This design was run with a modified .lib file in place of the original IHP SG13G2 PDK's. Gate delays, capacitances and power were changed (see the excerpt below), so these are not the results of the original IHP SG13G2. The PDK's .lef, .gds and wire RC files are unchanged.

==> src/rtl/ldm_stm_sequencer_if.sv <==
// Bus bundle between the block-transfer sequencer and its controller.
// Signal suffixes are from the sequencer's point of view.
interface ldm_stm_sequencer_if;
    logic        start_i;
    logic [31:0] ir_i;
    logic [31:0] base_i;
    logic        moc_i;
    logic        busy_o;
    logic        mem_en_o;
    logic        mem_rw_o;
    logic [31:0] mem_addr_o;
    logic [3:0]  reg_num_o;
    logic        reg_we_o;
    logic        wb_en_o;
    logic [31:0] wb_val_o;
    logic        done_o;
    logic        err_o;

    modport slave (
        input  start_i, ir_i, base_i, moc_i,
        output busy_o, mem_en_o, mem_rw_o, mem_addr_o, reg_num_o,
               reg_we_o, wb_en_o, wb_val_o, done_o, err_o
    );

    modport master (
        output start_i, ir_i, base_i, moc_i,
        input  busy_o, mem_en_o, mem_rw_o, mem_addr_o, reg_num_o,
               reg_we_o, wb_en_o, wb_val_o, done_o, err_o
    );
endinterface

==> src/rtl/ldm_stm_sequencer.sv <==
// LDM/STM block-transfer sequencer: walks the register list lowest-first at
// ascending addresses, handshakes each word with MOC, then optionally writes back Rn.
module ldm_stm_sequencer #(
    parameter int unsigned WORD_BYTES = 4
) (
    input  logic                 clk_i,
    input  logic                 rst_i,
    ldm_stm_sequencer_if.slave   bus
);

    typedef enum logic [2:0] {
        S_IDLE,
        S_SETUP,
        S_REQ,
        S_WAIT,
        S_NEXT,
        S_WB,
        S_FIN
    } state_e;

    localparam logic [31:0] STEP = 32'(WORD_BYTES);

    state_e      state_q, state_d;
    logic        p_q, p_d;
    logic        u_q, u_d;
    logic        w_q, w_d;
    logic        l_q, l_d;
    logic [3:0]  rn_q, rn_d;
    logic [15:0] list_q, list_d;
    logic [31:0] base_q, base_d;
    logic [31:0] addr_q, addr_d;
    logic [31:0] wb_val_q, wb_val_d;
    logic        err_q, err_d;
    logic        wb_sup_q, wb_sup_d;

    logic        is_block;
    logic        unused_ir;
    logic [4:0]  n_regs;
    logic [3:0]  low_idx;
    logic [15:0] low_bit;
    logic [15:0] list_rest;
    logic [31:0] span;
    logic [31:0] start_addr;
    logic        in_xfer;
    logic        mem_en, reg_we, wb_en, done, err;

    assign is_block  = (bus.ir_i[27:25] == 3'b100);
    assign unused_ir = ^{bus.ir_i[31:28], bus.ir_i[22]};

    always_comb begin
        n_regs = '0;
        for (int i = 0; i < 16; i++) begin
            n_regs = n_regs + {4'd0, list_q[i]};
        end
    end

    always_comb begin
        low_idx = '0;
        for (int i = 15; i >= 0; i--) begin
            if (list_q[i]) begin
                low_idx = 4'(i);
            end
        end
    end

    // Isolate and drop the lowest set bit; the list is only consumed leaving NEXT,
    // so REG_NUM stays valid through REQ, WAIT and NEXT of the same transfer.
    assign low_bit   = list_q & (~list_q + 16'd1);
    assign list_rest = list_q & ~low_bit;

    assign span = 32'(n_regs) * STEP;

    // Lowest address of the block; the walk is always upward from here.
    always_comb begin
        unique case ({p_q, u_q})
            2'b01:   start_addr = base_q;
            2'b11:   start_addr = base_q + STEP;
            2'b00:   start_addr = base_q - span + STEP;
            default: start_addr = base_q - span;
        endcase
    end

    always_comb begin
        state_d  = state_q;
        p_d      = p_q;
        u_d      = u_q;
        w_d      = w_q;
        l_d      = l_q;
        rn_d     = rn_q;
        list_d   = list_q;
        base_d   = base_q;
        addr_d   = addr_q;
        wb_val_d = wb_val_q;
        err_d    = err_q;
        wb_sup_d = wb_sup_q;
        mem_en   = 1'b0;
        reg_we   = 1'b0;
        wb_en    = 1'b0;
        done     = 1'b0;
        err      = 1'b0;

        unique case (state_q)
            S_IDLE: begin
                if (bus.start_i && is_block) begin
                    p_d     = bus.ir_i[24];
                    u_d     = bus.ir_i[23];
                    w_d     = bus.ir_i[21];
                    l_d     = bus.ir_i[20];
                    rn_d    = bus.ir_i[19:16];
                    list_d  = bus.ir_i[15:0];
                    base_d  = bus.base_i;
                    err_d   = 1'b0;
                    state_d = S_SETUP;
                end
            end
            S_SETUP: begin
                addr_d   = start_addr;
                wb_val_d = u_q ? (base_q + span) : (base_q - span);
                // A load that includes the base register keeps the loaded value.
                wb_sup_d = l_q && list_q[rn_q];
                if (n_regs == 5'd0) begin
                    err_d   = 1'b1;
                    state_d = S_FIN;
                end else begin
                    state_d = S_REQ;
                end
            end
            S_REQ: begin
                mem_en  = 1'b1;
                state_d = S_WAIT;
            end
            S_WAIT: begin
                mem_en = 1'b1;
                if (bus.moc_i) begin
                    state_d = S_NEXT;
                end
            end
            S_NEXT: begin
                reg_we = l_q;
                list_d = list_rest;
                addr_d = addr_q + STEP;
                if (list_rest != 16'd0) begin
                    state_d = S_REQ;
                end else if (w_q) begin
                    state_d = S_WB;
                end else begin
                    state_d = S_FIN;
                end
            end
            S_WB: begin
                wb_en   = ~wb_sup_q;
                state_d = S_FIN;
            end
            S_FIN: begin
                done    = 1'b1;
                err     = err_q;
                state_d = S_IDLE;
            end
            default: begin
                state_d = S_IDLE;
            end
        endcase
    end

    always_ff @(posedge clk_i or posedge rst_i) begin
        if (rst_i) begin
            state_q  <= S_IDLE;
            p_q      <= 1'b0;
            u_q      <= 1'b0;
            w_q      <= 1'b0;
            l_q      <= 1'b0;
            rn_q     <= '0;
            list_q   <= '0;
            base_q   <= '0;
            addr_q   <= '0;
            wb_val_q <= '0;
            err_q    <= 1'b0;
            wb_sup_q <= 1'b0;
        end else begin
            state_q  <= state_d;
            p_q      <= p_d;
            u_q      <= u_d;
            w_q      <= w_d;
            l_q      <= l_d;
            rn_q     <= rn_d;
            list_q   <= list_d;
            base_q   <= base_d;
            addr_q   <= addr_d;
            wb_val_q <= wb_val_d;
            err_q    <= err_d;
            wb_sup_q <= wb_sup_d;
        end
    end

    assign in_xfer = (state_q == S_REQ) || (state_q == S_WAIT) || (state_q == S_NEXT);

    assign bus.busy_o     = (state_q != S_IDLE);
    assign bus.mem_en_o   = mem_en;
    assign bus.mem_rw_o   = l_q;
    assign bus.mem_addr_o = in_xfer ? addr_q : 32'd0;
    assign bus.reg_num_o  = in_xfer ? low_idx : 4'd0;
    assign bus.reg_we_o   = reg_we;
    assign bus.wb_en_o    = wb_en;
    assign bus.wb_val_o   = wb_val_q;
    assign bus.done_o     = done;
    assign bus.err_o      = err;

endmodule

==> src/flat_wrapper.sv <==
// flat-port wrapper written by rule: the top's interface ports become plain ports
module ldm_stm_sequencer_flat 
#(
    parameter int unsigned WORD_BYTES = 4
)
  (clk_i, rst_i, bus_start_i, bus_ir_i, bus_base_i, bus_moc_i, bus_busy_o, bus_mem_en_o, bus_mem_rw_o, bus_mem_addr_o, bus_reg_num_o, bus_reg_we_o, bus_wb_en_o, bus_wb_val_o, bus_done_o, bus_err_o);
  ldm_stm_sequencer_if bus_i ();
  input  logic clk_i;
  input  logic rst_i;
  input wire logic [$bits(bus_i.start_i)-1:0] bus_start_i;
  input wire logic [$bits(bus_i.ir_i)-1:0] bus_ir_i;
  input wire logic [$bits(bus_i.base_i)-1:0] bus_base_i;
  input wire logic [$bits(bus_i.moc_i)-1:0] bus_moc_i;
  output wire logic [$bits(bus_i.busy_o)-1:0] bus_busy_o;
  output wire logic [$bits(bus_i.mem_en_o)-1:0] bus_mem_en_o;
  output wire logic [$bits(bus_i.mem_rw_o)-1:0] bus_mem_rw_o;
  output wire logic [$bits(bus_i.mem_addr_o)-1:0] bus_mem_addr_o;
  output wire logic [$bits(bus_i.reg_num_o)-1:0] bus_reg_num_o;
  output wire logic [$bits(bus_i.reg_we_o)-1:0] bus_reg_we_o;
  output wire logic [$bits(bus_i.wb_en_o)-1:0] bus_wb_en_o;
  output wire logic [$bits(bus_i.wb_val_o)-1:0] bus_wb_val_o;
  output wire logic [$bits(bus_i.done_o)-1:0] bus_done_o;
  output wire logic [$bits(bus_i.err_o)-1:0] bus_err_o;
  assign bus_i.start_i = bus_start_i;
  assign bus_i.ir_i = bus_ir_i;
  assign bus_i.base_i = bus_base_i;
  assign bus_i.moc_i = bus_moc_i;
  assign bus_busy_o = bus_i.busy_o;
  assign bus_mem_en_o = bus_i.mem_en_o;
  assign bus_mem_rw_o = bus_i.mem_rw_o;
  assign bus_mem_addr_o = bus_i.mem_addr_o;
  assign bus_reg_num_o = bus_i.reg_num_o;
  assign bus_reg_we_o = bus_i.reg_we_o;
  assign bus_wb_en_o = bus_i.wb_en_o;
  assign bus_wb_val_o = bus_i.wb_val_o;
  assign bus_done_o = bus_i.done_o;
  assign bus_err_o = bus_i.err_o;
  ldm_stm_sequencer #(.WORD_BYTES(WORD_BYTES)) u_core (.clk_i(clk_i), .rst_i(rst_i), .bus(bus_i));
endmodule
==> config.mk <==
export PLATFORM = ihp-sg13g2
export DESIGN_NAME = ldm_stm_sequencer_flat
export DESIGN_NICKNAME = d
export VERILOG_FILES = /design/src/rtl/ldm_stm_sequencer_if.sv /design/src/rtl/ldm_stm_sequencer.sv /design/src/flat_wrapper.sv
export SDC_FILE = /design/constraint.sdc
export NUM_CORES = 1
export LEC_CHECK = 0
export ABC_AREA = 0
export BUFFER_PORTS_ARGS = -buffer_cell sg13g2_buf_4
export CAP_MARGIN = 40
export CORE_MARGIN = 20
export CORE_UTILIZATION = 30
export DETAILED_ROUTE_END_ITERATION = 12
export LIB_FILES = /design/modified/sg13g2_stdcell_typ_1p20V_25C.lib
export PLACE_DENSITY = 0.57
export SLEW_MARGIN = 10
export SYNTH_ARGS = -nofsm -noshare
export SYNTH_HDL_FRONTEND = slang
export SYNTH_SLANG_ARGS = --single-unit
==> constraint.sdc <==
create_clock -name clk_i -period 12.3 [get_ports clk_i]
set_input_delay 1.23 -clock clk_i [delete_from_list [all_inputs] [get_ports clk_i]]
set_output_delay 1.23 -clock clk_i [all_outputs]
set_load 0.02 [all_outputs]
==> ihp-sg13g2_excerpts/config.mk <==
# From ihp-sg13g2/config.mk (excerpt)
# A value set with ?= is a default, which the design's own settings replace.
export DONT_USE_CELLS += \
sg13g2_lgcp_1 \
sg13g2_sighold \
sg13g2_slgcp_1 \
sg13g2_dfrbp_2
export MIN_ROUTING_LAYER    ?= Metal2
export MAX_ROUTING_LAYER    ?= Metal5
==> ihp-sg13g2_excerpts/tech.lef <==
# From ihp-sg13g2/lef/sg13g2_tech.lef (excerpt)
LAYER Metal2
  TYPE ROUTING ;
  DIRECTION VERTICAL ;
  PITCH 0.48 ;
  WIDTH 0.20 ;
END Metal2
LAYER Metal3
  TYPE ROUTING ;
  DIRECTION HORIZONTAL ;
  PITCH 0.42 ;
  WIDTH 0.20 ;
END Metal3
LAYER Metal4
  TYPE ROUTING ;
  DIRECTION VERTICAL ;
  PITCH 0.48 ;
  WIDTH 0.20 ;
END Metal4
LAYER Metal5
  TYPE ROUTING ;
  DIRECTION HORIZONTAL ;
  PITCH 0.42 ;
  WIDTH 0.20 ;
END Metal5
# From ihp-sg13g2/lef/sg13g2_stdcell.lef (excerpt)
SITE CoreSite
  CLASS CORE ;
  SIZE 0.48 BY 3.78 ;
END CoreSite
==> ihp-sg13g2_excerpts/setRC.tcl <==
# From ihp-sg13g2/setRC.tcl (excerpt)
# kohm/um and pF/um, for estimates until the routed wires are extracted.
set_layer_rc -layer Metal2 -resistance 2.53519E-03 -capacitance 1.69121E-04
set_layer_rc -layer Metal3 -resistance 1.54329E-03 -capacitance 1.82832E-04
set_layer_rc -layer Metal4 -resistance 6.31424E-04 -capacitance 1.66454E-04
set_layer_rc -layer Metal5 -resistance 6.84051E-04 -capacitance 8.57431E-05
set_wire_rc -signal -resistance 2.07259E-03 -capacitance 1.73072E-04
set_wire_rc -clock -resistance 2.48603E-03 -capacitance 1.44812E-04
==> ihp-sg13g2_excerpts/modified/cells.lib <==
/* modified .lib: these are not the original PDK's values */
/* Excerpt of the modified library that the flow read. Cells: for some kinds of gate, the type with
   the most instances after synthesis. Some cells of the worst setup path after synthesis are
   included. Some of that path's arcs have their delay table, with only the index points near the
   path's slews and loads. Of an arc's conditions, only those that set its delay on the path are
   kept. Further tables are examples, with their first few index points only. Everything else is
   left out. */
/* /design/modified/sg13g2_stdcell_typ_1p20V_25C.lib (modified) */
library (sg13g2_stdcell_typ_1p20V_25C) {
  delay_model : table_lookup;
  capacitive_load_unit (1,pf);
  leakage_power_unit : "1pW";
  time_unit : "1ns";
  voltage_unit : "1V";
  nom_voltage : 1.2;
  power_lut_template (POWER_7x7ds1) {
    variable_1 : input_transition_time;
    variable_2 : total_output_net_capacitance;
  }
  lu_table_template (TIMING_DELAY_7x7ds1) {
    variable_1 : input_net_transition;
    variable_2 : total_output_net_capacitance;
  }
  power_lut_template (passive_POWER_7x1ds1) {
    variable_1 : input_transition_time;
  }
  cell (sg13g2_a21oi_1) {
    area : 9.072;
    cell_leakage_power : 235.823;
    pin (Y) {
      direction : "output";
      function : "!((A1*A2)+B1)";
    }
    pin (A1) {
      direction : "input";
      capacitance : 0.00265225;
      rise_capacitance : 0.00262761;
      fall_capacitance : 0.00267689;
    }
    pin (A2) {
      direction : "input";
      capacitance : 0.00268355;
      rise_capacitance : 0.00272432;
      fall_capacitance : 0.00264278;
    }
    pin (B1) {
      direction : "input";
      capacitance : 0.0025329;
      rise_capacitance : 0.00259494;
      fall_capacitance : 0.00247086;
    }
  }
  cell (sg13g2_a221oi_1) {
    area : 14.5152;
    pin (Y) {
      direction : "output";
      function : "!((A1*A2)+(B1*B2)+C1)";
      timing () {
        related_pin : "A2";
        timing_sense : negative_unate;
        timing_type : combinational;
        when : "(A1 * B1 * !B2 * !C1)";
        cell_rise (TIMING_DELAY_7x7ds1) {
          index_1 ("0.0966, 0.174");
          index_2 ("0.001, 0.0234");
          values ( \
            "0.260554, 0.612155", \
            "0.296538, 0.653138" \
          );
        }
      }
    }
    pin (A1) {
      direction : "input";
      capacitance : 0.00261056;
      rise_capacitance : 0.0025883;
      fall_capacitance : 0.00263283;
    }
    pin (A2) {
      direction : "input";
      capacitance : 0.00264217;
      rise_capacitance : 0.00268467;
      fall_capacitance : 0.00259969;
    }
    pin (B1) {
      direction : "input";
      capacitance : 0.00257359;
      rise_capacitance : 0.00256626;
      fall_capacitance : 0.00258091;
    }
    pin (B2) {
      direction : "input";
      capacitance : 0.00265812;
      rise_capacitance : 0.00271502;
      fall_capacitance : 0.00260123;
    }
    pin (C1) {
      direction : "input";
      capacitance : 0.00251319;
      rise_capacitance : 0.00258137;
      fall_capacitance : 0.00244502;
    }
  }
  cell (sg13g2_and2_1) {
    area : 9.072;
    cell_leakage_power : 277.972;
    pin (X) {
      direction : "output";
      function : "(A*B)";
      timing () {
        related_pin : "A";
        timing_sense : positive_unate;
        timing_type : combinational;
        cell_rise (TIMING_DELAY_7x7ds1) {
          index_1 ("0.0186, 0.0966");
          index_2 ("0.001, 0.0234, 0.039");
          values ( \
            "0.0649715, 0.13238, 0.175209", \
            "0.0965175, 0.16488, 0.207635" \
          );
        }
      }
    }
    pin (A) {
      direction : "input";
      capacitance : 0.00310192;
      rise_capacitance : 0.00310413;
      fall_capacitance : 0.0030997;
    }
    pin (B) {
      direction : "input";
      capacitance : 0.00309407;
      rise_capacitance : 0.00315919;
      fall_capacitance : 0.00302894;
    }
  }
  cell (sg13g2_buf_1) {
    area : 7.2576;
    cell_leakage_power : 198.571;
    pin (X) {
      direction : "output";
      function : "A";
    }
    pin (A) {
      direction : "input";
      capacitance : 0.00203705;
      rise_capacitance : 0.00206346;
      fall_capacitance : 0.00201065;
    }
  }
  cell (sg13g2_buf_2) {
    area : 9.072;
    pin (X) {
      direction : "output";
      function : "A";
      timing () {
        related_pin : "A";
        timing_sense : positive_unate;
        timing_type : combinational;
        cell_rise (TIMING_DELAY_7x7ds1) {
          index_1 ("0.174, 0.3294");
          index_2 ("0.001, 0.0468");
          values ( \
            "0.188373, 0.304686", \
            "0.244467, 0.367547" \
          );
        }
      }
    }
    pin (A) {
      direction : "input";
      capacitance : 0.00235733;
      rise_capacitance : 0.0023967;
      fall_capacitance : 0.00231797;
    }
  }
  cell (sg13g2_dfrbpq_1) {
    area : 48.9888;
    cell_leakage_power : 786.195;
    pin (Q) {
      direction : "output";
      function : "IQ";
      timing () {
        related_pin : "CLK";
        timing_sense : non_unate;
        timing_type : rising_edge;
        cell_rise (TIMING_DELAY_7x7ds1) {
          index_1 ("0.0186, 0.0966, 0.174");
          index_2 ("0.001, 0.0234");
          values ( \
            "0.231342, 0.327903", \
            "0.286947, 0.384359", \
            "0.324937, 0.42217" \
          );
        }
      }
    }
    pin (CLK) {
      direction : "input";
      capacitance : 0.00299125;
      rise_capacitance : 0.0032069;
      fall_capacitance : 0.00273967;
      internal_power () {
        rise_power (passive_POWER_7x1ds1) {
          index_1 ("0.0186, 0.0966, 0.174");
          values ( \
            "0.0151341, 0.0146049, 0.0146411" \
          );
        }
      }
    }
    pin (D) {
      direction : "input";
      capacitance : 0.00153319;
      rise_capacitance : 0.00152229;
      fall_capacitance : 0.0015441;
    }
    pin (RESET_B) {
      direction : "input";
      capacitance : 0.00549359;
      rise_capacitance : 0.00550432;
      fall_capacitance : 0.00548465;
    }
    ff (IQ,IQN) {
      clear : "RESET_B'";
      clocked_on : "CLK";
      next_state : "D";
    }
  }
  cell (sg13g2_inv_1) {
    area : 5.4432;
    cell_leakage_power : 78.754;
    pin (Y) {
      direction : "output";
      function : "!(A)";
      timing () {
        related_pin : "A";
        timing_sense : negative_unate;
        timing_type : combinational;
        cell_rise (TIMING_DELAY_7x7ds1) {
          index_1 ("0.0186, 0.0966, 0.174");
          index_2 ("0.001, 0.0234");
          values ( \
            "0.0368108, 0.151965", \
            "0.0713018, 0.228008", \
            "0.0885321, 0.288244" \
          );
        }
      }
    }
    pin (A) {
      direction : "input";
      capacitance : 0.00344094;
      rise_capacitance : 0.00350304;
      fall_capacitance : 0.00337885;
    }
  }
  cell (sg13g2_mux2_1) {
    area : 18.144;
    cell_leakage_power : 403.996;
    pin (X) {
      direction : "output";
      function : "(!S*A0)+(S*A1)";
      timing () {
        related_pin : "A0";
        timing_sense : positive_unate;
        timing_type : combinational;
        cell_rise (TIMING_DELAY_7x7ds1) {
          index_1 ("0.0186, 0.0966, 0.174");
          index_2 ("0.001, 0.0234, 0.039");
          values ( \
            "0.074652, 0.141382, 0.183326", \
            "0.108209, 0.175254, 0.217289", \
            "0.131045, 0.198933, 0.241104" \
          );
        }
      }
      internal_power () {
        related_pin : "S";
        rise_power (POWER_7x7ds1) {
          index_1 ("0.0186, 0.0966, 0.174");
          index_2 ("0.001, 0.0234, 0.039");
          values ( \
            "0.00862293, 0.0089845, 0.00901063", \
            "0.00853616, 0.00887939, 0.00893487", \
            "0.00850652, 0.00878249, 0.00884101" \
          );
        }
      }
    }
    pin (A0) {
      direction : "input";
      capacitance : 0.00286397;
      rise_capacitance : 0.0029077;
      fall_capacitance : 0.00282022;
    }
    pin (A1) {
      direction : "input";
      capacitance : 0.00297115;
      rise_capacitance : 0.00301471;
      fall_capacitance : 0.00292759;
    }
    pin (S) {
      direction : "input";
      capacitance : 0.00520182;
      rise_capacitance : 0.00524949;
      fall_capacitance : 0.00515415;
    }
  }
  cell (sg13g2_nand2_1) {
    area : 7.2576;
    cell_leakage_power : 158.429;
    pin (Y) {
      direction : "output";
      function : "!(A*B)";
    }
    pin (A) {
      direction : "input";
      capacitance : 0.00369399;
      rise_capacitance : 0.00374738;
      fall_capacitance : 0.0036406;
    }
    pin (B) {
      direction : "input";
      capacitance : 0.00381199;
      rise_capacitance : 0.00396292;
      fall_capacitance : 0.00366106;
    }
  }
  cell (sg13g2_nand4_1) {
    area : 10.8864;
    pin (Y) {
      direction : "output";
      function : "!(A*B*C*D)";
      timing () {
        related_pin : "D";
        timing_sense : negative_unate;
        timing_type : combinational;
        cell_fall (TIMING_DELAY_7x7ds1) {
          index_1 ("0.174, 0.3294, 0.6408");
          index_2 ("0.001, 0.0234");
          values ( \
            "0.2277, 0.564185", \
            "0.274482, 0.637227", \
            "0.337741, 0.760279" \
          );
        }
      }
    }
    pin (A) {
      direction : "input";
      capacitance : 0.00367492;
      rise_capacitance : 0.00371516;
      fall_capacitance : 0.00363466;
    }
    pin (B) {
      direction : "input";
      capacitance : 0.00385324;
      rise_capacitance : 0.00397693;
      fall_capacitance : 0.00372952;
    }
    pin (C) {
      direction : "input";
      capacitance : 0.00387721;
      rise_capacitance : 0.00401718;
      fall_capacitance : 0.00373724;
    }
    pin (D) {
      direction : "input";
      capacitance : 0.00383916;
      rise_capacitance : 0.00399523;
      fall_capacitance : 0.0036831;
    }
  }
  cell (sg13g2_nor2_1) {
    area : 7.2576;
    cell_leakage_power : 131.848;
    pin (Y) {
      direction : "output";
      function : "!(A+B)";
    }
    pin (A) {
      direction : "input";
      capacitance : 0.00270621;
      rise_capacitance : 0.00268084;
      fall_capacitance : 0.00273157;
    }
    pin (B) {
      direction : "input";
      capacitance : 0.00259796;
      rise_capacitance : 0.00266357;
      fall_capacitance : 0.00253235;
    }
  }
  cell (sg13g2_nor4_1) {
    area : 10.8864;
    pin (Y) {
      direction : "output";
      function : "!(A+B+C+D)";
      timing () {
        related_pin : "A";
        timing_sense : negative_unate;
        timing_type : combinational;
        cell_rise (TIMING_DELAY_7x7ds1) {
          index_1 ("0.0966, 0.174, 0.3294, 0.6408, 1.263");
          index_2 ("0.001, 0.0234");
          values ( \
            "0.220211, 0.63753", \
            "0.246499, 0.667652", \
            "0.282391, 0.720966", \
            "0.325825, 0.810019", \
            "0.368903, 0.947946" \
          );
        }
      }
    }
    pin (A) {
      direction : "input";
      capacitance : 0.00265821;
      rise_capacitance : 0.00262764;
      fall_capacitance : 0.00268877;
    }
    pin (B) {
      direction : "input";
      capacitance : 0.00267267;
      rise_capacitance : 0.00266454;
      fall_capacitance : 0.00268079;
    }
    pin (C) {
      direction : "input";
      capacitance : 0.00264537;
      rise_capacitance : 0.00265769;
      fall_capacitance : 0.00263305;
    }
    pin (D) {
      direction : "input";
      capacitance : 0.00252101;
      rise_capacitance : 0.00260277;
      fall_capacitance : 0.00243925;
    }
  }
  cell (sg13g2_o21ai_1) {
    area : 9.072;
    cell_leakage_power : 169.698;
    pin (Y) {
      direction : "output";
      function : "!((A1+A2)*B1)";
      timing () {
        related_pin : "A2";
        timing_sense : negative_unate;
        timing_type : combinational;
        cell_rise (TIMING_DELAY_7x7ds1) {
          index_1 ("0.0186, 0.0966, 0.174");
          index_2 ("0.001, 0.0234");
          values ( \
            "0.0888954, 0.328873", \
            "0.133604, 0.383028", \
            "0.164984, 0.435928" \
          );
        }
      }
      internal_power () {
        related_pin : "B1";
        rise_power (POWER_7x7ds1) {
          index_1 ("0.0186, 0.0966, 0.174");
          index_2 ("0.001, 0.0234, 0.039");
          values ( \
            "0.00200232, 0.00260952, 0.00260051", \
            "0.00182099, 0.00233046, 0.00237654", \
            "0.0019963, 0.00215943, 0.00232065" \
          );
        }
      }
    }
    pin (A1) {
      direction : "input";
      capacitance : 0.0028321;
      rise_capacitance : 0.00290991;
      fall_capacitance : 0.00275429;
    }
    pin (A2) {
      direction : "input";
      capacitance : 0.0028061;
      rise_capacitance : 0.00296313;
      fall_capacitance : 0.00264907;
    }
    pin (B1) {
      direction : "input";
      capacitance : 0.00269609;
      rise_capacitance : 0.00277168;
      fall_capacitance : 0.0026205;
    }
  }
  cell (sg13g2_or2_1) {
    area : 9.072;
    cell_leakage_power : 197.619;
    pin (X) {
      direction : "output";
      function : "(A+B)";
      timing () {
        related_pin : "A";
        timing_sense : positive_unate;
        timing_type : combinational;
        cell_rise (TIMING_DELAY_7x7ds1) {
          index_1 ("0.0186, 0.0966, 0.174");
          index_2 ("0.001, 0.0234, 0.039");
          values ( \
            "0.0535484, 0.116224, 0.157485", \
            "0.0888539, 0.152027, 0.193338", \
            "0.111622, 0.175621, 0.216894" \
          );
        }
      }
    }
    pin (A) {
      direction : "input";
      capacitance : 0.00288844;
      rise_capacitance : 0.00287738;
      fall_capacitance : 0.00289948;
    }
    pin (B) {
      direction : "input";
      capacitance : 0.00268763;
      rise_capacitance : 0.00274828;
      fall_capacitance : 0.00262697;
    }
  }
  cell (sg13g2_xnor2_1) {
    area : 14.5152;
    cell_leakage_power : 387.586;
    pin (Y) {
      direction : "output";
      function : "!(A^B)";
      timing () {
        related_pin : "A";
        timing_sense : non_unate;
        timing_type : combinational;
        cell_fall (TIMING_DELAY_7x7ds1) {
          index_1 ("0.0186, 0.0966, 0.174");
          index_2 ("0.001, 0.0234");
          values ( \
            "0.0503824, 0.149453", \
            "0.0802428, 0.187754", \
            "0.0997795, 0.220903" \
          );
        }
      }
    }
    pin (A) {
      direction : "input";
      capacitance : 0.00500339;
      rise_capacitance : 0.00503293;
      fall_capacitance : 0.00497385;
    }
    pin (B) {
      direction : "input";
      capacitance : 0.0045286;
      rise_capacitance : 0.00454755;
      fall_capacitance : 0.00450964;
    }
  }
}
# results with the modified .lib
### After elaboration in Yosys (flattened, before gate mapping)

Cells that the tools add are included.

* output and inout port bits: 75
* logic and storage cells: 107
* input bits: 68
* flip-flop bits (word level): 125

* reduce and logical (&&, ||, !) cells: 17
* $add $sub $neg: 21
* $lt $le $gt $ge: 1
* muxes and demuxes: 39
* equality and inequality tests: 12
* bitwise gates (word level): 5

Operators by type and width (count)
* $add 32x3->32 const B: 3
* $pmux 32 s3: 1
* $add 5x1->5: 14
* $mux 4: 17
* $mux 32: 2
* $pmux 32 s2: 1
* $add 32x7->32: 1
* $and 16x16->16: 2
* $not 16->16: 2
* $pmux 16 s2: 1
* $sub 32x7->32: 1
* $pmux 3 s6: 1
* $add 16x1->16 const B: 1
* $mux 16: 1
* $reduce_bool 16->1: 1
* $eq 3x3->1 const B: 4
* $mux 3: 4
* $mux 1: 8
* $eq 3x2->1 const B: 2
* $reduce_and 2->1: 3
* $reduce_bool 2->1: 3
* $logic_not 5->1: 1
* $lt 4x5->1 const B: 1
* $bmux 1 s4: 1
* other kinds (16): 19

### Logic depth before layout (Yosys ltp)

* depth after elaboration: 19
* mapped depth: 25

### Worst setup path after synthesis

OpenSTA, ideal clock, no wires.

* path kind: reg2reg
* from: reg u_core.list_q[4]
* to: reg u_core.addr_q[19]
* buffers on the path: 4
* stages on the path, launching flop included: 22
* setup slack: 7.066 ns
* arrival time: 5.047 ns
* clock period less this slack: 5.234 ns
* setup time: 0.187 ns
* cells stage by stage: dfrbpq_1 buf_8 xor2_1 xnor2_1 xnor2_1 xnor2_1 o21ai_1 buf_1 a22oi_1 a21oi_2 buf_4 xnor2_1 a221oi_1 buf_2 nor4_1 nor4_1 nand4_1 nor4_1 nand4_1 nand3_1 a22oi_1 a21o_1

* cells in the longest elaborated chain, start to end: 16

RTL lines
* start: declaration: line ldm_stm_sequencer.sv:29 `logic [15:0] list_q, list_d;`
* start signal: assignment: line ldm_stm_sequencer.sv:186 `list_q <= list_d;`
* $add 5x1->5 (*) (12 in a row): line ldm_stm_sequencer.sv:53 `n_regs = n_regs + {4'd0, list_q[i]};`
* $sub 32x7->32 (*): line ldm_stm_sequencer.sv:78, ldm_stm_sequencer.sv:79
* $add 32x3->32: line ldm_stm_sequencer.sv:78 `2'b00: start_addr = base_q - span + STEP;`
* $pmux 32 s3 (*): line ldm_stm_sequencer.sv:75 `unique case ({p_q, u_q})`
* $pmux 32 s2 (*): line ldm_stm_sequencer.sv:102 `unique case (state_q)`
* end signal: assignment: line ldm_stm_sequencer.sv:188 `addr_q <= addr_d;`
* end: declaration: line ldm_stm_sequencer.sv:31 `logic [31:0] addr_q, addr_d;`

Mark *: on every way between the ends. The rest lies on a longest branch, timed or not.
A chain may end at the register's enable or synchronous reset.

### Worst setup path in the final report

* from: reg u_core.list_q[2]
* to: reg u_core.addr_q[25]

* cells in the longest elaborated chain, start to end: 18

RTL lines (line)
* $add 5x1->5 (*) (14 in a row): ldm_stm_sequencer.sv:53
* $sub 32x7->32 (*): ldm_stm_sequencer.sv:78, ldm_stm_sequencer.sv:79
* $add 32x3->32: ldm_stm_sequencer.sv:78
* $pmux 32 s3 (*): ldm_stm_sequencer.sv:75
* $pmux 32 s2 (*): ldm_stm_sequencer.sv:102

Marks and branches as above.

### The excerpt's cells in the synthesized netlist

Instances and area
* o21ai_1: count 166, area 1506.0 sq um
* nand2_1: count 147, area 1066.9 sq um
* nor2_1: count 133, area 965.3 sq um
* dfrbpq_1: count 125, area 6123.6 sq um
* buf_1: count 114, area 827.4 sq um
* a21oi_1: count 81, area 734.8 sq um
* xnor2_1: count 64, area 929.0 sq um
* mux2_1: count 59, area 1070.5 sq um
* inv_1: count 43, area 234.1 sq um
* and2_1: count 36, area 326.6 sq um
* nand4_1: count 29, area 315.7 sq um
* a221oi_1: count 23, area 333.8 sq um
* or2_1: count 18, area 163.3 sq um
* nor4_1: count 17, area 185.1 sq um
* buf_2: count 10, area 90.7 sq um
* other types (20): count 345, area 4101.0 sq um
* total: count 1410, area 18973.6 sq um

### Worst setup path after synthesis, arc by arc

OpenSTA, ideal clock, no wires.

* path kind: reg2reg
* clock arrival at the launching flip-flop: 0.0000 ns

Arc by arc
* dfrbpq_1: pins CLK -> Q, edges rise -> rise, slew at the input 0.0000 ns, fanout 4, load 0.0176 pF, arc delay 0.2893 ns, output arrival 0.2893 ns
* buf_8: pins A -> X, edges rise -> rise, slew at the input 0.1195 ns, fanout 10, load 0.0316 pF, arc delay 0.1811 ns, output arrival 0.4704 ns
* xor2_1: pins B -> X, edges rise -> rise, slew at the input 0.0537 ns, fanout 1, load 0.0050 pF, arc delay 0.1168 ns, output arrival 0.5872 ns
* xnor2_1: pins A -> Y, edges rise -> rise, slew at the input 0.0745 ns, fanout 6, load 0.0256 pF, arc delay 0.2314 ns, output arrival 0.8186 ns
* xnor2_1: pins A -> Y, edges rise -> rise, slew at the input 0.2485 ns, fanout 2, load 0.0101 pF, arc delay 0.1817 ns, output arrival 1.0003 ns
* xnor2_1: pins A -> Y, edges rise -> fall, slew at the input 0.1398 ns, fanout 5, load 0.0233 pF, arc delay 0.2059 ns, output arrival 1.2062 ns
* o21ai_1: pins A2 -> Y, edges fall -> rise, slew at the input 0.1660 ns, fanout 1, load 0.0021 pF, arc delay 0.1745 ns, output arrival 1.3808 ns
* buf_1: pins A -> X, edges rise -> rise, slew at the input 0.1232 ns, fanout 6, load 0.0191 pF, arc delay 0.2301 ns, output arrival 1.6108 ns
* a22oi_1: pins A2 -> Y, edges rise -> fall, slew at the input 0.1406 ns, fanout 2, load 0.0071 pF, arc delay 0.2098 ns, output arrival 1.8207 ns
* a21oi_2: pins B1 -> Y, edges fall -> rise, slew at the input 0.1649 ns, fanout 3, load 0.0090 pF, arc delay 0.1890 ns, output arrival 2.0097 ns
* buf_4: pins A -> X, edges rise -> rise, slew at the input 0.1512 ns, fanout 10, load 0.0381 pF, arc delay 0.2637 ns, output arrival 2.2734 ns
* xnor2_1: pins A -> Y, edges rise -> fall, slew at the input 0.0944 ns, fanout 5, load 0.0140 pF, arc delay 0.1414 ns, output arrival 2.4148 ns
* a221oi_1: pins A2 -> Y, edges fall -> rise, slew at the input 0.1123 ns, fanout 1, load 0.0024 pF, arc delay 0.2898 ns, output arrival 2.7047 ns
* buf_2: pins A -> X, edges rise -> rise, slew at the input 0.1915 ns, fanout 10, load 0.0282 pF, arc delay 0.2644 ns, output arrival 2.9690 ns
* nor4_1: pins C -> Y, edges rise -> fall, slew at the input 0.1160 ns, fanout 1, load 0.0027 pF, arc delay 0.1076 ns, output arrival 3.0767 ns
* nor4_1: pins A -> Y, edges fall -> rise, slew at the input 0.1026 ns, fanout 2, load 0.0071 pF, arc delay 0.3361 ns, output arrival 3.4128 ns
* nand4_1: pins D -> Y, edges rise -> fall, slew at the input 0.2906 ns, fanout 4, load 0.0141 pF, arc delay 0.4711 ns, output arrival 3.8839 ns
* nor4_1: pins A -> Y, edges fall -> rise, slew at the input 0.3631 ns, fanout 1, load 0.0040 pF, arc delay 0.3464 ns, output arrival 4.2303 ns
* nand4_1: pins D -> Y, edges rise -> fall, slew at the input 0.2320 ns, fanout 1, load 0.0037 pF, arc delay 0.2872 ns, output arrival 4.5175 ns
* nand3_1: pins B -> Y, edges fall -> rise, slew at the input 0.1997 ns, fanout 1, load 0.0028 pF, arc delay 0.1507 ns, output arrival 4.6682 ns
* a22oi_1: pins A2 -> Y, edges rise -> fall, slew at the input 0.1122 ns, fanout 1, load 0.0023 pF, arc delay 0.1550 ns, output arrival 4.8232 ns
* a21o_1: pins B1 -> X, edges fall -> fall, slew at the input 0.1094 ns, fanout 1, load 0.0015 pF, arc delay 0.2241 ns, output arrival 5.0472 ns

* arrival time: 5.0472 ns
* data required time: 12.1128 ns
* setup slack: 7.0656 ns

# results with the modified .lib
==> impl_metrics.py <==
metrics = {
    "logic_synthesis": {
        "synth_simple_gate_area_frac": 0.285,
        "yosysTopAreaCellShare": 0.323,
        "synth.area.mux_share": 0.0665,
        "syn-num-nets": 1478,
        "synthCells": 1410,
        "ys_types": 35,
        "synth_compound_gate_area_share": 0.174,
        "synth_xor_area_frac": 0.0788,
        "syn_area_per_cell_um2": 13.5,
        "yosys_warnings": 1,
        "ys_seq_elements": 125,
        "synth_comb_area_leader": "simple AND/OR/NAND/NOR gates",
        "syn-cell-area_mm2": 0.0190,
        "synth-seq-area-share": 0.323,
        "yosys.area.top_type": "dfrbpq_1",
        "synth_area_leaders": "dfrbpq_1, o21ai_1, mux2_1",
    },
    "timing": {
        "setup_violations": 0,
        "post-route-period-util": 0.661,
        "period_needed_ps": 8130,
        "fmax_mhz": 123,
        "tns_ps": 0,
        "slew_viol_final": 0,
        "finalHoldViolCount": 0,
        "grt_setup_unrepaired": "no",
        "relSlewSlack": 0.427,
        "finalClockSkew_ps": 24.9,
        "worstMarginPinSlew_ps": 1440,
        "fanout_violations": 1,
    },
    "setup_path": {
        "worst_r2r_endpoint": "u_core.addr_q[25]$_DFFE_PP0P_",
        "rr_worst_depth": 20,
        "cp-start-kind": "flip-flop",
        "cp.required_ps": 12740,
        "cp_max_fo": 8,
        "cp-endpoint": "u_core.addr_q[25]$_DFFE_PP0P_",
        "endpoint_kind": "flip-flop",
        "r2r-start": "u_core.list_q[2]$_DFFE_PP0P_",
        "crit_arrival_ps": 8570,
        "critical_path.startpoint": "u_core.list_q[2]$_DFFE_PP0P_",
        "r2r_slack_ps": 4170,
        "path_class": "flip-flop to flip-flop",
    },
    "place": {
        "hpwl_um": 39600,
        "port_buffers": 137,
        "place_congestion": 0.520,
    },
    "clock_tree": {
        "cts_resized": 0,
        "ctsHtreeMaxLevel": 5,
        "clockRootBuffer": "buf_8",
        "ctsHoldBuffers": 0,
        "insertion_delay_ps": 630,
        "cts.sinks": 125,
        "cts_tree": "done",
        "cts.path.max_buffers": 3,
        "postCtsSetupBuffers": 0,
        "cts_buffers": 49,
        "cts.reportedPaths.clkPinSlew_ps": 40,
    },
    "layout": {
        "nets": 1649,
        "drive_above_1_share": 0.128,
        "layout_commonest_cell": "o21ai_1",
        "diodes": 0,
        "multi_input_area_mm2": 0.0115,
        "mostFrequentLayoutCells": "o21ai_1, nand2_1, buf_4, nor2_1, dfrbpq_1",
        "fill_cells": 4063,
        "synthToLayoutAreaGrowth_pct": 17.1,
        "regArea_mm2": 0.00612,
    },
    "floorplanning": {
        "core_mm2": 0.0617,
        "die_h_um": 291,
        "die_w_um": 291,
        "num_rows": 65,
        "start_util": 0.308,
        "nWellTaps": 0,
        "die-area_mm2": 0.0850,
        "ios": 143,
    },
    "global_routing": {
        "metal3_usage": 0.133,
        "grt_overflow": 0,
        "grt_usage": 0.0748,
        "use_metal2": 0.168,
        "grt_max_degree": 17,
        "antenna_found_initial": 0,
        "grt_pass1_wl_um": 74100,
        "first_global_vias": 10600,
        "grt-busiest-layer": "Metal2",
        "use_metal4": 0.00126,
    },
    "detailed_routing": {
        "drt-pass1-iter-count": 4,
        "routed_wl_um": 48700,
        "wl_per_cell_um": 30.8,
        "wl_metal2_um": 23300,
        "route.metal3.wl_um": 24000,
        "dr_total_vias": 10400,
        "ant_nets": 0,
        "drc": 0,
        "initialDrtViolationCount": 567,
        "wl_metal4_um": 1270,
        "vias_per_cell": 6.57,
    },
    "min_path": {
        "min_path_cells": 1,
        "hold_class": "flip-flop to flip-flop",
    },
    "status": {
        "violations": "fanout limit",
        "status": "complete, but fails checks",
    },
    "flow_run": {
        "cap_violations": 0,
    },
}
## how the worst min path moves through the flow
stage	start	to	slack, ps
after global routing	u_core.addr_q[1]$_DFFE_PP0P_	u_core.addr_q[1]$_DFFE_PP0P_	430
after global placement	u_core.addr_q[1]$_DFFE_PP0P_	u_core.addr_q[1]$_DFFE_PP0P_	410
after CTS	u_core.addr_q[1]$_DFFE_PP0P_	u_core.addr_q[1]$_DFFE_PP0P_	430
final	u_core.addr_q[0]$_DFFE_PP0P_	u_core.addr_q[0]$_DFFE_PP0P_	430
after detailed placement	u_core.addr_q[1]$_DFFE_PP0P_	u_core.addr_q[1]$_DFFE_PP0P_	410
after floorplan	u_core.addr_q[1]$_DFFE_PP0P_	u_core.addr_q[1]$_DFFE_PP0P_	390
## critical path: stages, from the launching register on
cell and delay, ps:
dfrbpq_1 310, buf_1 310, nand2_1 210, a21oi_1 330, nand3_1 380, a221oi_1 450, or4_1 220, xnor2_1 220
a21oi_2 290, buf_1 310, o21ai_1 410, nand4_1 360, a221oi_1 880, buf_1 450, o21ai_1 330, a22oi_1 560
nand4_1 740, nand4_1 390, nand2_1 330, a22oi_1 270, and4_1 200
## kinds of logic after synthesis
family | after synthesis
simple gates | 606
compound gates | 332
buf+inv | 180
flops | 125
xor+xnor | 103
mux | 64
## through the flow
| stage | area [um2] | setup slack (ps) | cells | utilization | hold slack (ps) |
|---|---|---|---|---|---|
| 2_1_floorplan | 19000 | 6340 | 1410 | - | 391 |
| 3_3_place_gp | 20700 | 4520 | 1530 | 0.335 | 406 |
| 3_5_place_dp | 20700 | 4420 | 1530 | 0.335 | 407 |
| 4_1_cts | 22200 | 4390 | 1582 | 0.360 | 425 |
| 5_1_grt | 22200 | 3540 | 1582 | 0.360 | 433 |
| 6_report | 22200 | 4170 | 1582 | 0.360 | 427 |
## registers in the layout, indices dropped and copies added (netlist names)
register,flops
u_core.base_q,32
u_core.rn_q,4
u_core.state_q,3
u_core.wb_sup_q,1
u_core.p_q,1
u_core.err_q,1
u_core.u_q,1
u_core.w_q,1
u_core.bus.wb_val_o,32
u_core.addr_q,32
u_core.bus.mem_rw_o,1
u_core.list_q,16
## Yosys cell counts (all sizes together)
| cell type | count |
|---|---|
| nand2 | 150 |
| and3 | 16 |
| nor3 | 55 |
| nand3 | 47 |
| nor4 | 20 |
| inv | 43 |
| nor2b | 40 |
| xnor2 | 64 |
| mux4 | 5 |
| nand4 | 29 |
| buf | 137 |
| a21o | 22 |
| and4 | 13 |
| nand3b | 4 |
| xor2 | 39 |
| or3 | 9 |
| a21oi | 84 |
| a22oi | 37 |
| nor2 | 135 |
| and2 | 36 |
| or4 | 15 |
| a221oi | 23 |
| dfrbpq | 125 |
| or2 | 18 |
| o21ai | 166 |
| nand2b | 19 |
| mux2 | 59 |
## final cells by class
cell class | count | area share
clock buffer | 52 | 0.0696
inverter | 43 | 0.0105
multi-input combinational | 1105 | 0.516
sequential | 125 | 0.276
timing repair buffer | 257 | 0.129
## layer usage
| metal | share of wire | up-vias |
|---|---|---|
| Metal1 | - | 5337 |
| Metal2 | 0.48 | 4786 |
| Metal3 | 0.49 | 262 |
| Metal4 | 0.026 | 7 |
| Metal5 | 0.0011 | - |
Power is left out: the tool's default activity adds up to more than one toggle a clock period on the data nets, which glitch-free logic cannot reach.
